==> src/rtl/store_buffer_pkg.sv <==
// Shared types for the posted-write store buffer: entry layout, drain FSM states, default depth.
package store_buffer_pkg;

  localparam int unsigned SB_DEPTH = 4;

  typedef struct packed {
    logic [29:0] adr;
    logic [31:0] data;
    logic [3:0]  be;
  } sb_entry_t;

  typedef enum logic {
    IDLE = 1'b0,
    BUSY = 1'b1
  } sb_state_e;

endpackage

==> src/rtl/sb_match.sv <==
// Youngest-match word-address compare across the occupied entries of the store buffer.
module sb_match
  import store_buffer_pkg::*;
#(
  parameter int unsigned DEPTH = SB_DEPTH
) (
  input  sb_entry_t [DEPTH-1:0]        entries_i,
  input  logic [$clog2(DEPTH)-1:0]     rd_ptr_i,
  input  logic [$clog2(DEPTH):0]       count_i,
  input  logic                         lookup_i,
  input  logic [29:0]                  adr_i,
  output logic                         hit_o,
  output logic [$clog2(DEPTH)-1:0]     index_o,
  output logic                         full_word_o
);

  localparam int unsigned PW = $clog2(DEPTH);
  localparam int unsigned CW = $clog2(DEPTH) + 1;

  logic [PW-1:0] idx;

  // Walk oldest to youngest so the last match seen is the youngest one.
  always_comb begin
    hit_o       = 1'b0;
    index_o     = '0;
    full_word_o = 1'b0;
    idx         = '0;
    if (lookup_i) begin
      for (int unsigned k = 0; k < DEPTH; k++) begin
        idx = rd_ptr_i + PW'(k);
        if ((CW'(k) < count_i) && (entries_i[idx].adr == adr_i)) begin
          hit_o       = 1'b1;
          index_o     = idx;
          full_word_o = (entries_i[idx].be == 4'b1111);
        end
      end
    end
  end

endmodule

==> src/rtl/store_buffer.sv <==
// Posted-write store buffer: in-order FIFO drained over req/ack, with load-hit detection.
// Define STORE_BUFFER_FWD_EN to forward full-word hits to loads instead of flagging a conflict.
module store_buffer
  import store_buffer_pkg::*;
#(
  parameter int unsigned DEPTH = SB_DEPTH
) (
  input  logic                     clk,
  input  logic                     reset,
  input  logic                     memwrite,
  input  logic [31:0]              dataadr,
  input  logic [31:0]              writedata,
  input  logic [3:0]               byteen,
  output logic                     stall,
  input  logic                     ld_valid,
  input  logic [31:0]              ld_adr,
  output logic                     fwd_hit,
  output logic [31:0]              fwd_data,
  output logic                     ld_conflict,
  output logic                     mem_req,
  output logic [31:0]              mem_adr,
  output logic [31:0]              mem_wdata,
  output logic [3:0]               mem_be,
  input  logic                     mem_ack,
  output logic                     empty,
  output logic [$clog2(DEPTH):0]   count
);

  localparam int unsigned PW = $clog2(DEPTH);
  localparam int unsigned CW = $clog2(DEPTH) + 1;

  sb_entry_t [DEPTH-1:0] mem_q;
  logic [PW-1:0]         wr_ptr_q, wr_ptr_d;
  logic [PW-1:0]         rd_ptr_q, rd_ptr_d;
  logic [CW-1:0]         count_q, count_d;
  sb_state_e             state_q, state_d;

  logic      full, push, pop;
  sb_entry_t head;
  logic      m_hit, m_full;
  logic [PW-1:0] m_idx;

  assign full  = (count_q == CW'(DEPTH));
  // Zero-byte-enable stores are acknowledged to the core but never queued.
  assign push  = memwrite & ~full & (|byteen);
  assign pop   = mem_req & mem_ack;
  assign stall = memwrite & full;

  assign head      = mem_q[rd_ptr_q];
  assign mem_req   = (state_q == BUSY);
  assign mem_adr   = {head.adr, 2'b00};
  assign mem_wdata = head.data;
  assign mem_be    = head.be;
  assign empty     = (count_q == '0);
  assign count     = count_q;

  always_comb begin
    wr_ptr_d = wr_ptr_q;
    rd_ptr_d = rd_ptr_q;
    count_d  = count_q;
    if (push) wr_ptr_d = wr_ptr_q + PW'(1);
    if (pop)  rd_ptr_d = rd_ptr_q + PW'(1);
    case ({push, pop})
      2'b10:   count_d = count_q + CW'(1);
      2'b01:   count_d = count_q - CW'(1);
      default: count_d = count_q;
    endcase
  end

  always_comb begin
    state_d = state_q;
    case (state_q)
      IDLE:    if (push) state_d = BUSY;
      BUSY:    if (pop && (count_q == CW'(1)) && !push) state_d = IDLE;
      default: state_d = IDLE;
    endcase
  end

  always_ff @(posedge clk or negedge reset) begin
    if (!reset) begin
      mem_q    <= '0;
      wr_ptr_q <= '0;
      rd_ptr_q <= '0;
      count_q  <= '0;
      state_q  <= IDLE;
    end else begin
      if (push) mem_q[wr_ptr_q] <= '{adr: dataadr[31:2], data: writedata, be: byteen};
      wr_ptr_q <= wr_ptr_d;
      rd_ptr_q <= rd_ptr_d;
      count_q  <= count_d;
      state_q  <= state_d;
    end
  end

  sb_match #(.DEPTH(DEPTH)) u_match (
    .entries_i   (mem_q),
    .rd_ptr_i    (rd_ptr_q),
    .count_i     (count_q),
    .lookup_i    (ld_valid),
    .adr_i       (ld_adr[31:2]),
    .hit_o       (m_hit),
    .index_o     (m_idx),
    .full_word_o (m_full)
  );

`ifdef STORE_BUFFER_FWD_EN
  logic unused_bits;
  assign unused_bits = ^{dataadr[1:0], ld_adr[1:0]};
  assign fwd_hit     = m_hit & m_full;
  assign fwd_data    = (m_hit & m_full) ? mem_q[m_idx].data : '0;
  assign ld_conflict = m_hit & ~m_full;
`else
  logic unused_bits;
  assign unused_bits = ^{dataadr[1:0], ld_adr[1:0], m_idx, m_full};
  assign fwd_hit     = 1'b0;
  assign fwd_data    = '0;
  assign ld_conflict = m_hit;
`endif

endmodule

==> config.mk <==
export PLATFORM = asap7
export DESIGN_NAME = store_buffer
export DESIGN_NICKNAME = d
export VERILOG_FILES = /design/src/rtl/store_buffer_pkg.sv /design/src/rtl/sb_match.sv /design/src/rtl/store_buffer.sv
export SDC_FILE = /design/constraint.sdc
export NUM_CORES = 1
export LEC_CHECK = 0
export BUFFER_PORTS_ARGS = -buffer_cell BUFx2_ASAP7_75t_R
export CAP_MARGIN = 20
export CORE_AREA = 1 1 27.5 27.7
export CORNER = BC
export CTS_CLUSTER_DIAMETER = 5
export DETAILED_ROUTE_END_ITERATION = 10
export DIE_AREA = 0 0 28.5 28.7
export PLACE_DENSITY = 0.65
export SLEW_MARGIN = 20
export SYNTH_ARGS = -nofsm -noshare
export SYNTH_HDL_FRONTEND = slang
export SYNTH_HIERARCHICAL = 1
export SYNTH_MINIMUM_KEEP_SIZE = 0
export SYNTH_SLANG_ARGS = --single-unit
export TNS_END_PERCENT = 10
==> constraint.sdc <==
# times in ps, capacitances in fF
create_clock -name clk -period 760 [get_ports clk]
set_input_delay 76 -clock clk [delete_from_list [all_inputs] [get_ports clk]]
set_output_delay 76 -clock clk [all_outputs]
set_load 5 [all_outputs]
* After elaboration in Yosys (flattened, before gate mapping)
Index checks and enable logic that the tools add are counted.
** Word-level totals
- Output and inout bits :: 108
- Flip-flop bits (word level) :: 272
** Operators by class
- Eq/ne operators :: 8
- Reductions and logical operators :: 11
- Order comparisons :: 10
- Bitwise gates (word level) :: 6
- $add $sub $neg :: 6
- Multiplexer cells :: 20
** Operator list (count)
- $bmux W66 S2 :: 4
- $mux W66 :: 5
- $bwmux W264 :: 1
- $demux W66 S2 :: 1
- $eq A30 B30 Y1 :: 4
- $lt A2 B3 Y1 const B :: 5
- $logic_and A1 B1 Y1 :: 7
- $mux W1 :: 7
- $lt A1 B3 Y1 const A :: 2
- $lt A2 B3 Y1 const A :: 2
- $pmux W3 S2 :: 1
- $add A2 B1 Y2 const B :: 2
- $add A2 B2 Y2 const B :: 2
- $and A1 B1 Y1 :: 4
- $reduce_or A4 Y1 :: 1
- $add A3 B1 Y3 const B :: 1
- $eq A3 B1 Y1 const B :: 1
- $eq A3 B3 Y1 const B :: 1
- $logic_not A3 Y1 :: 1
- $sub A3 B1 Y3 const B :: 1
- $eq A2 B1 Y1 const B :: 1
- $eq A2 B2 Y1 const B :: 1
- $ge A2 B1 Y1 const B :: 1
- $not A1 Y1 :: 2
- 3 further kinds :: 3

* Logic depth before layout (Yosys ltp)
Gate-level depths: netlist of run 1.
- Word-level depth :: 9
- Mapped depth :: 15

* By module
Netlist of run 1, hierarchy kept.
** By module, submodules not included
- store_buffer :: times used 1, cells an instance 1608, area an instance 217.796 um^2
- sb_match :: times used 1, cells an instance 930, area an instance 95.003 um^2

* Least setup slack after synthesis of run 1
No wires, ideal clock.
- Path kind :: register to output
- Start :: register rd_ptr_q[0]
- End :: output ld_conflict
- Path slack :: 351.7 ps
- Cell stages (with the launch flop) :: 16
- Path buffers :: 5
- Arrival :: 332.3 ps
- Required time :: 684.0 ps
- Path through :: DFFASRHQNx1 > BUFx2 > BUFx2 > INVx1 > BUFx6f > BUFx12f > BUFx3 > NAND2x1 > OA211x2 > AO21x1 > XOR2x2 > AND5x1 > AND4x1 > AND3x1 > OR3x1 > AND2x2
** On the way
- Cells in the longest elaborated chain, start to end :: 9
- Elaborated cells on any way between the ends :: 24
** Ends and longest elaborated chain
- start, declared :: RTL line store_buffer.sv:34 : logic [PW-1:0] rd_ptr_q, rd_ptr_d;
- start signal, assigned :: RTL line store_buffer.sv:89 : rd_ptr_q <= rd_ptr_d;
- $add A2 B1 Y2 / $bmux W66 S2 (equally long branches) :: RTL line sb_match.sv:30, sb_match.sv:31
- $bmux W66 S2 / $mux W66 (equally long branches) :: RTL line sb_match.sv:31 : if ((CW'(k) < count_i) && (entries_i[idx].adr == adr_i)) begin
- $mux W66 (implied by the code) / $eq A30 B30 Y1 (equally long branches) :: RTL line sb_match.sv:31
- $eq A30 B30 Y1 / $logic_and A1 B1 Y1 (equally long branches) :: RTL line sb_match.sv:31
- $logic_and A1 B1 Y1 / $mux W1 (equally long branches) :: RTL line sb_match.sv:31
- $mux W1 (2 in series) :: RTL line sb_match.sv:31
- $mux W1 * :: RTL line sb_match.sv:31
- $mux W1 * :: RTL line sb_match.sv:28 : if (lookup_i) begin
- end, declared :: RTL line store_buffer.sv:19 : output logic ld_conflict,
Every way passes the cells marked *; elsewhere a longest branch is shown, timed or not. The select of a mux whose other input is x is not followed.

* Final worst setup path of run 1
- Start :: register rd_ptr_q[1]
- End :: output ld_conflict
The elaborated chain is that of the path after synthesis.

==> results.cfg, run 1 <==
[routing]
detail_route.iter0.violations = 503
vias = 23672
ant_nets = 0
route.detailed.drc = 0
vias_per_cell = 7.93
postRouteWirelength_um = 8000
wire_per_inst_um = 2.68
dr.pass1.iters = 4

[critical_path]
slowest_stage = OA211x2
critPathMaxStageDelay_ps = 66
cp_max_fo = 72
worstPathRequired_ps = 684
setup.worst_path.end_class = output pin
crit_chain = INVx3, INVx2, BUFx3, OA211x2, AO21x1, XOR2x2, AND5x1, AND4x1, AND3x1, OR3x1, AND2x2, BUFx2
start_kind = flip-flop
crit_arrival_ps = 586
worstSetupPathType = flip-flop to output pin

[sta]
setup_viol = 0
post-route-period-util = 0.872
rsz0062_at_grt = no
setup_ws_ps = 97.6
hold_ws_ps = 9.34
fmax_mhz = 1510
slew_headroom = 0.130
drv_slew = 0
finalHoldViolCount = 0
period_needed_ps = 662
fin_skew_ps = 9.24
tightest_slew_ps = 278
tns_ps = 0

[cells_and_area]
drive_gt1_frac = 0.260
finalNetCount = 2813
fin_util = 0.480
area_growth_pct = 11.0
n_antenna_cell = 0
fin_area_sq_um = 336

[global_route]
overflow = 0
first_global_vias = 21196
grt_pass1_wl_um = 12000
grt_usage = 0.114
grt_max_degree = 169

[clock_tree]
clock-sinks = 272
clk_latency_ps = 75
cts_tree = built
cts-htree-levels = 2
path_clk_slew_ps = 9
cts-buffers-inserted = 40
root_buffer = BUFx8
clockBufferDepth = 3
postCtsSetupBuffers = 0
post_cts_resize_count = 0
holdBufCountCts = 0

[floorplan]
die-height_um = 28.7
dieWidth_um = 28.5
ios = 213
core_area_sq_um = 700
rows = 98
initial_core_util = 0.432
die_area_sq_um = 818

[placed_design]
preCtsSetupSlack_ps = 217
gp_congestion = 0.628
dp_hpwl_um = 5400
dpl_cell_area_sq_um = 317
io_buffers = 173

[power_and_ir_drop]
p_leak_nw = 163
power.density_nw_per_um2 = 16200
vdd.ir_drop.worst_mv = 5.28

[yosys]
netlist_area_sq_um = 303
syn_area_per_cell_sq_um = 0.126
synth_warnings = 33
synthCells = 2410

[min_path]
min_path_type = primary input to asynchronous set/reset pin

[job]
maxCapViolCount = 0

[status]
outcome = completed
-- sequential cells by signal, summed over array words and instances, names as in the netlist --
register / flops
mem_q: 264
count: 3
rd_ptr_q: 2
wr_ptr_q: 2
mem_req: 1
-- metal layers --
layer | global-route usage | routed length [um] | up-vias
M7 | 0.000476 | 3 | -
M2 | 0.255 | 2780 | 13207
M3 | 0.236 | 3950 | 1665
M6 | 0.000149 | 1 | 2
M5 | 0.0300 | 306 | 4
M1 | - | - | 8559
M4 | 0.0360 | 950 | 235
-- worst max-delay path, delay by kind of cell (launching register included) --
kind                      cells  cell delay, ps
AOI/OAI and AO/OA             2              86
xor gates and xnor gates      1              25
buffers and inverters         4             179
DFF                           1              47
and+or+nand+nor               5             105
-- path summary, 6_finish.rpt --
| check | cells past startpoint | startpoint | slack [ps] | endpoint |
|---|---|---|---|---|
| setup / recovery | 12 | rd_ptr_q[1] | 98 | ld_conflict |
| hold / removal | 1 | reset | 9 | mem_q[226] |
| setup reg to reg | 6 | count[0] | 357 | mem_q[40] |
| hold reg to reg | 1 | mem_req | 43 | mem_req |
| max in group asynchronous | 2 | reset | 591 | mem_q[35] |
| min in group clk | 2 | writedata[3] | 16 | mem_q[139] |
-- cells in the final DEF, fill, tap and decap left out, drive strengths merged, types with 13 or more instances in the layout --
cell type,instances
AO22,20
TIEHI,272
BUF,256
XNOR2,40
OR4,13
AOI21,253
DFFASRHQN,272
OA21,33
XOR2,18
OR3,24
AO21,493
AND4,18
AO32,13
AOI22,13
TIELO,35
NOR2,93
AND2,98
INV,290
NAND2,144
OA211,167
OAI21,22
AND3,78
-- stage by stage --
| stage | power (mW) | instances |
|---|---|---|
| after detailed placement | 4.55 | 2908 |
| after global placement | 4.52 | 2908 |
| final | 5.45 | 2985 |
| after global routing | 5.62 | 2985 |
| after CTS | 5.42 | 2981 |
| after floorplan | 4.14 | 2715 |
-- where the power goes --
group / internal, mW / switching [mW] / leakage [nW]
clock network: 0.557 / 0.300 / 16.1
registers: 0.924 / 0.227 / 31.2
logic: 1.57 / 1.87 / 116
-- cell type report --
class	instances	area (sq um)
Fill cell	3638	364
Multi-Input combinational cell	1609	166
Sequential cell	272	103
Timing Repair Buffer	199	16.3
Clock buffer	57	14.6
Tie cell	307	13.4
Inverter	279	12.3
Tap cell	246	7.17
Clock inverter	16	3.16
(Power assumes the default switching activity.)
==> run 2, diff against run 1 <==
==> constraint.sdc (replaced) <==
# times in ps, capacitances in fF
create_clock -name clk -period 760 [get_ports clk]
set_input_delay 114 -clock clk [delete_from_list [all_inputs] [get_ports clk]]
set_output_delay 114 -clock clk [all_outputs]
set_load 5 [all_outputs]
==> results.cfg, run 2 (synthesis results as in run 1) <==
[sta]
period_needed_ps = 640
drv_slew = 0
setup_ws_ps = 120
finalHoldViolCount = 0
post-route-period-util = 0.841
fin_skew_ps = 10.0
tns_ps = 0
slew_headroom = 0.192
tightest_slew_ps = 258
rsz0062_at_grt = no
fmax_mhz = 1560
setup_viol = 0

[floorplan]
die_area_sq_um = 818
initial_core_util = 0.432
core_area_sq_um = 700
dieWidth_um = 28.5
rows = 98
ios = 213
die-height_um = 28.7

[cells_and_area]
fin_util = 0.484
n_antenna_cell = 0
area_growth_pct = 11.9
largest_register_ffs = 264
fin_area_sq_um = 339
fin_cells = 2996
layout_common_cells = AO21x1, INVx1, DFFASRHQNx1, TIEHIx1, AOI21x1
drive_gt1_frac = 0.263
nFillCells = 3616
layout_commonest_cell = AO21x1
regMostFlops = mem_q
finalNetCount = 2819

[routing]
route.detailed.drc = 0
detail_route.iter0.violations = 477
ant_nets = 0
vias = 23688
postRouteWirelength_um = 8050
wire_per_inst_um = 2.69
vias_per_cell = 7.91
dr.pass1.iters = 4

[clock_tree]
clockBufferDepth = 3
cts-buffers-inserted = 45
holdBufCountCts = 0
postCtsSetupBuffers = 0
path_clk_slew_ps = 8
cts-htree-levels = 2
clk_latency_ps = 75
clock-sinks = 272
root_buffer = BUFx8
post_cts_resize_count = 0
cts_tree = built

[placed_design]
gp_congestion = 0.622
dpl_cell_area_sq_um = 317
place_inst = 2909
dp_hpwl_um = 5420
io_buffers = 173
preCtsSetupSlack_ps = 201

[global_route]
grt_usage = 0.114
first_global_vias = 21202
overflow = 0
grt_max_degree = 139
grt_pass1_wl_um = 12000

[critical_path]
worstSetupPathType = flip-flop to output pin
crit_arrival_ps = 526
cp_max_fo = 55
reg2reg_setup_slack_ps = 418
start_kind = flip-flop
worstPathRequired_ps = 646
setup.worst_path.end_class = output pin

[power_and_ir_drop]
vdd.ir_drop.worst_mv = 4.58
p_leak_nw = 165
power.density_nw_per_um2 = 16400

[job]
maxCapViolCount = 0

[min_path]
min_path_type = primary input to asynchronous set/reset pin

[status]
outcome = completed
## run 2: cell count changes in the layout (fill, tap and decap cells not counted)
cell | previous run | this run
BUFx16f | 39 | 45
BUFx2 | 180 | 175
BUFx8 | 9 | 13
BUFx6f | 8 | 11
INVx3 | 6 | 9
BUFx3 | 14 | 12
CKINVDCx5p33 | 0 | 2
CKINVDCx6p67 | 2 | 0
INVx4 | 2 | 4
BUFx12 | 5 | 6
CKINVDCx12 | 1 | 0
## run 2: path summary, 6_finish.rpt
path	start	end	cells past startpoint
worst max-delay path	rd_ptr_q[1]	ld_conflict	12
worst min-delay path	reset	mem_q[160]	1
worst max register to register	count[0]	mem_q[239]	4
worst min register to register	mem_req	mem_req	1
max in group asynchronous	reset	mem_q[14]	3
min in group clk	mem_req	mem_req	1
## run 2: cell type report
| class | instances | area [sq um] | share of cell area |
|---|---|---|---|
| Clock buffer | 63 | 17.0 | 0.0503 |
| Clock inverter | 20 | 3.12 | 0.00922 |
| Inverter | 279 | 12.3 | 0.0363 |
| Multi-Input combinational cell | 1609 | 166 | 0.490 |
| Sequential cell | 272 | 103 | 0.305 |
| Tap cell | 246 | 7.17 | 0.0212 |
| Tie cell | 307 | 13.4 | 0.0397 |
| Timing Repair Buffer | 200 | 16.6 | 0.0490 |
## run 2: worst max-delay path, stage by stage (launching register included)
cell and delay, ps:
DFFASRHQNx1 47, INVx3 45, INVx2 82, BUFx3 47, OA211x2 40, AO21x1 17, XOR2x2 27, AND4x1 22
AND5x1 29, AO22x1 18, OR3x1 15, AND2x2 15, BUFx2 18
## run 2: where the power goes
part	switching, mW	internal (mW)
Sequential	0.227	0.924
Combinational	1.88	1.56
Clock	0.315	0.653
Total	2.42	3.14
## run 2: routing by layer
metal,vias to the layer above,wire length (um),global-route usage,part of all wire
M4,226,911,0.0392,0.11
M1,8577,-,-,-
M2,13296,2820,0.254,0.35
M5,8,311,0.0295,0.039
M7,-,0,0,0
M6,0,7,0,0.00087
M3,1581,4010,0.236,0.50
## run 2: stage by stage
| stage | power (mW) | hold slack (ps) |
|---|---|---|
| CTS | 5.53 | 43.3 |
| floorplan | 4.14 | 40.1 |
| finish | 5.56 | 39.3 |
| global placement | 4.52 | 42.2 |
| detailed placement | 4.56 | 43.2 |
| global route | 5.73 | 42.1 |
==> run 3, diff against run 2 <==
ABC_AREA = 1   (was not set)
CORE_AREA = 1 1 31.3 31.5   (was 1 1 27.5 27.7)
DIE_AREA = 0 0 32.3 32.5   (was 0 0 28.5 28.7)
PLACE_DENSITY = 0.64   (was 0.65)
clock period = 660 ps   (was 760 ps; I/O delays follow)
==> results.cfg, run 3 <==
[status]
outcome = complete, but fails checks
violations = negative setup slack

[routing]
wl_m2_um = 3570
wire_per_inst_um = 2.44
ant_nets = 0
vias = 28093
postRouteWirelength_um = 9690
wl_m3_um = 4800
dr.pass1.iters = 5
detail_route.iter0.violations = 406
wl_m4_um = 1110
route.detailed.drc = 0
vias_per_cell = 7.07

[clock_tree]
cts-buffers-inserted = 47
postCtsSetupBuffers = 0
clock-sinks = 272
root_buffer = BUFx8
clk_latency_ps = 78
path_clk_slew_ps = 9
clockBufferDepth = 3
post_cts_resize_count = 0
holdBufCountCts = 0
cts-htree-levels = 2
cts_tree = built

[yosys]
syn_area_per_cell_sq_um = 0.115
synth_warnings = 33
netlist_area_sq_um = 387
synthCells = 3357

[cells_and_area]
area_growth_pct = 9.56
n_antenna_cell = 0
layout_common_cells = NAND2x1, INVx1, OAI21x1, AO21x1, NOR2x1
fin_area_sq_um = 424
drive_gt1_frac = 0.110
layout_commonest_cell = NAND2x1
finalNetCount = 3761
regMostFlops = mem_q
largest_register_ffs = 264

[critical_path]
reg2reg_setup_slack_ps = 321
worstPathRequired_ps = 561
cp_max_fo = 66
slowest_stage = DFFASRHQNx1
setup.worst_path.end_class = output pin
worstSetupPathType = flip-flop to output pin
timing.rr.start = count[1]
critical_path_buf_inv_count = 5
worst_path_most_repeated_cell = NOR2x1
start_kind = flip-flop
crit_chain = INVx3, BUFx4, BUFx6f, BUFx16f, NAND3x2, NAND2x1, NOR2x1, NOR2x1, NAND2x1, NOR2x1, NAND2x1, NOR2x1, NAND2x1, AND3x1, NOR2x1, BUFx2
crit_path_start = rd_ptr_q[1]
critical_path.top_delay_family = simple AND/OR/NAND/NOR gates
critPathMaxStageDelay_ps = 49
crit_arrival_ps = 578

[floorplan]
dieWidth_um = 32.3
ios = 213
die_area_sq_um = 1050
initial_core_util = 0.423
core_area_sq_um = 914
die-height_um = 32.5
rows = 112

[job]
maxCapViolCount = 0

[sta]
tns_ps = -17.4
finalHoldViolCount = 0
drv_slew = 0
post-route-period-util = 1.03
setup_ws_ps = -17.4
setup_viol = 1
hold_ws_ps = 25.3
tightest_slew_ps = 309
fmax_mhz = 1480
period_needed_ps = 677
rsz0062_at_grt = no
fin_skew_ps = 10.1
slew_headroom = 0.0339

[placed_design]
io_buffers = 173
gp_congestion = 0.586
dpl_cell_area_sq_um = 402
dp_hpwl_um = 6940
preCtsSetupSlack_ps = 93.3

[power_and_ir_drop]
vdd.ir_drop.worst_mv = 6.98
p_leak_nw = 221
power.density_nw_per_um2 = 18400

[global_route]
first_global_vias = 25209
grt_pass1_wl_um = 14400
grt_usage = 0.109
overflow = 0
grt_max_degree = 134

[min_path]
min_path_type = primary input to asynchronous set/reset pin
-- run 3: cell types whose count changed in the layout (fill, tap and decap cells not counted), sizes merged, moves of 64 or more --
cell / delta
NAND2: +714
OAI21: +393
NOR2: +230
INV: +194
AO21: -178
NAND3: +169
OA211: -167
AND2: -90
AOI21: -84
AND3: -64
-- run 3: final timing paths --
check                               to  depth (start not counted)
max                        ld_conflict                         16
min                          mem_q[74]                          1
max reg2reg                 mem_q[162]                          7
min reg2reg                  mem_q[76]                          3
max in group asynchronous   mem_q[100]                          2
min in group clk            mem_q[160]                          3
-- run 3: worst register-to-register path: stages, from the launching register on --
cell and delay [ps]:
DFFASRHQNx1 53, NAND2x2 16, OAI21x1 34, NOR2x2 35, NAND2x2 76, BUFx6f 66
NAND2x1 30, OAI21x1 8
-- run 3: layer usage --
metal  GRT usage  vias up  part of all wire
M6             0        0           0.00021
M1             -    10730                 -
M4        0.0397      196              0.11
M5        0.0166        5             0.021
M3         0.225     1430              0.50
M2         0.251    15732              0.37
M7             0        -                 0
-- run 3: metrics by stage --
stage	total power, mW	std cells	utilization
finish	7.78	3974	0.463
global route	8.06	3974	0.463
detailed placement	6.57	3885	0.440
floorplan	6.00	3662	-
CTS	7.74	3971	0.462
global placement	6.55	3883	0.439
-- run 3: where the power goes --
group | internal, mW | leakage [nW] | switching (mW)
Sequential | 1.02 | 30.8 | 0.175
Combinational | 1.86 | 171 | 3.56
Clock | 0.796 | 19.4 | 0.366
-- run 3: cell type report --
class,count,area [sq um]
tap,281,8.19
timing repair buffer,226,19.6
fill,4973,491
tie,307,13.4
clock buffer,71,18.3
sequential,272,103
inverter,476,21.0
clock inverter,15,2.13
multi-input combinational,2326,238
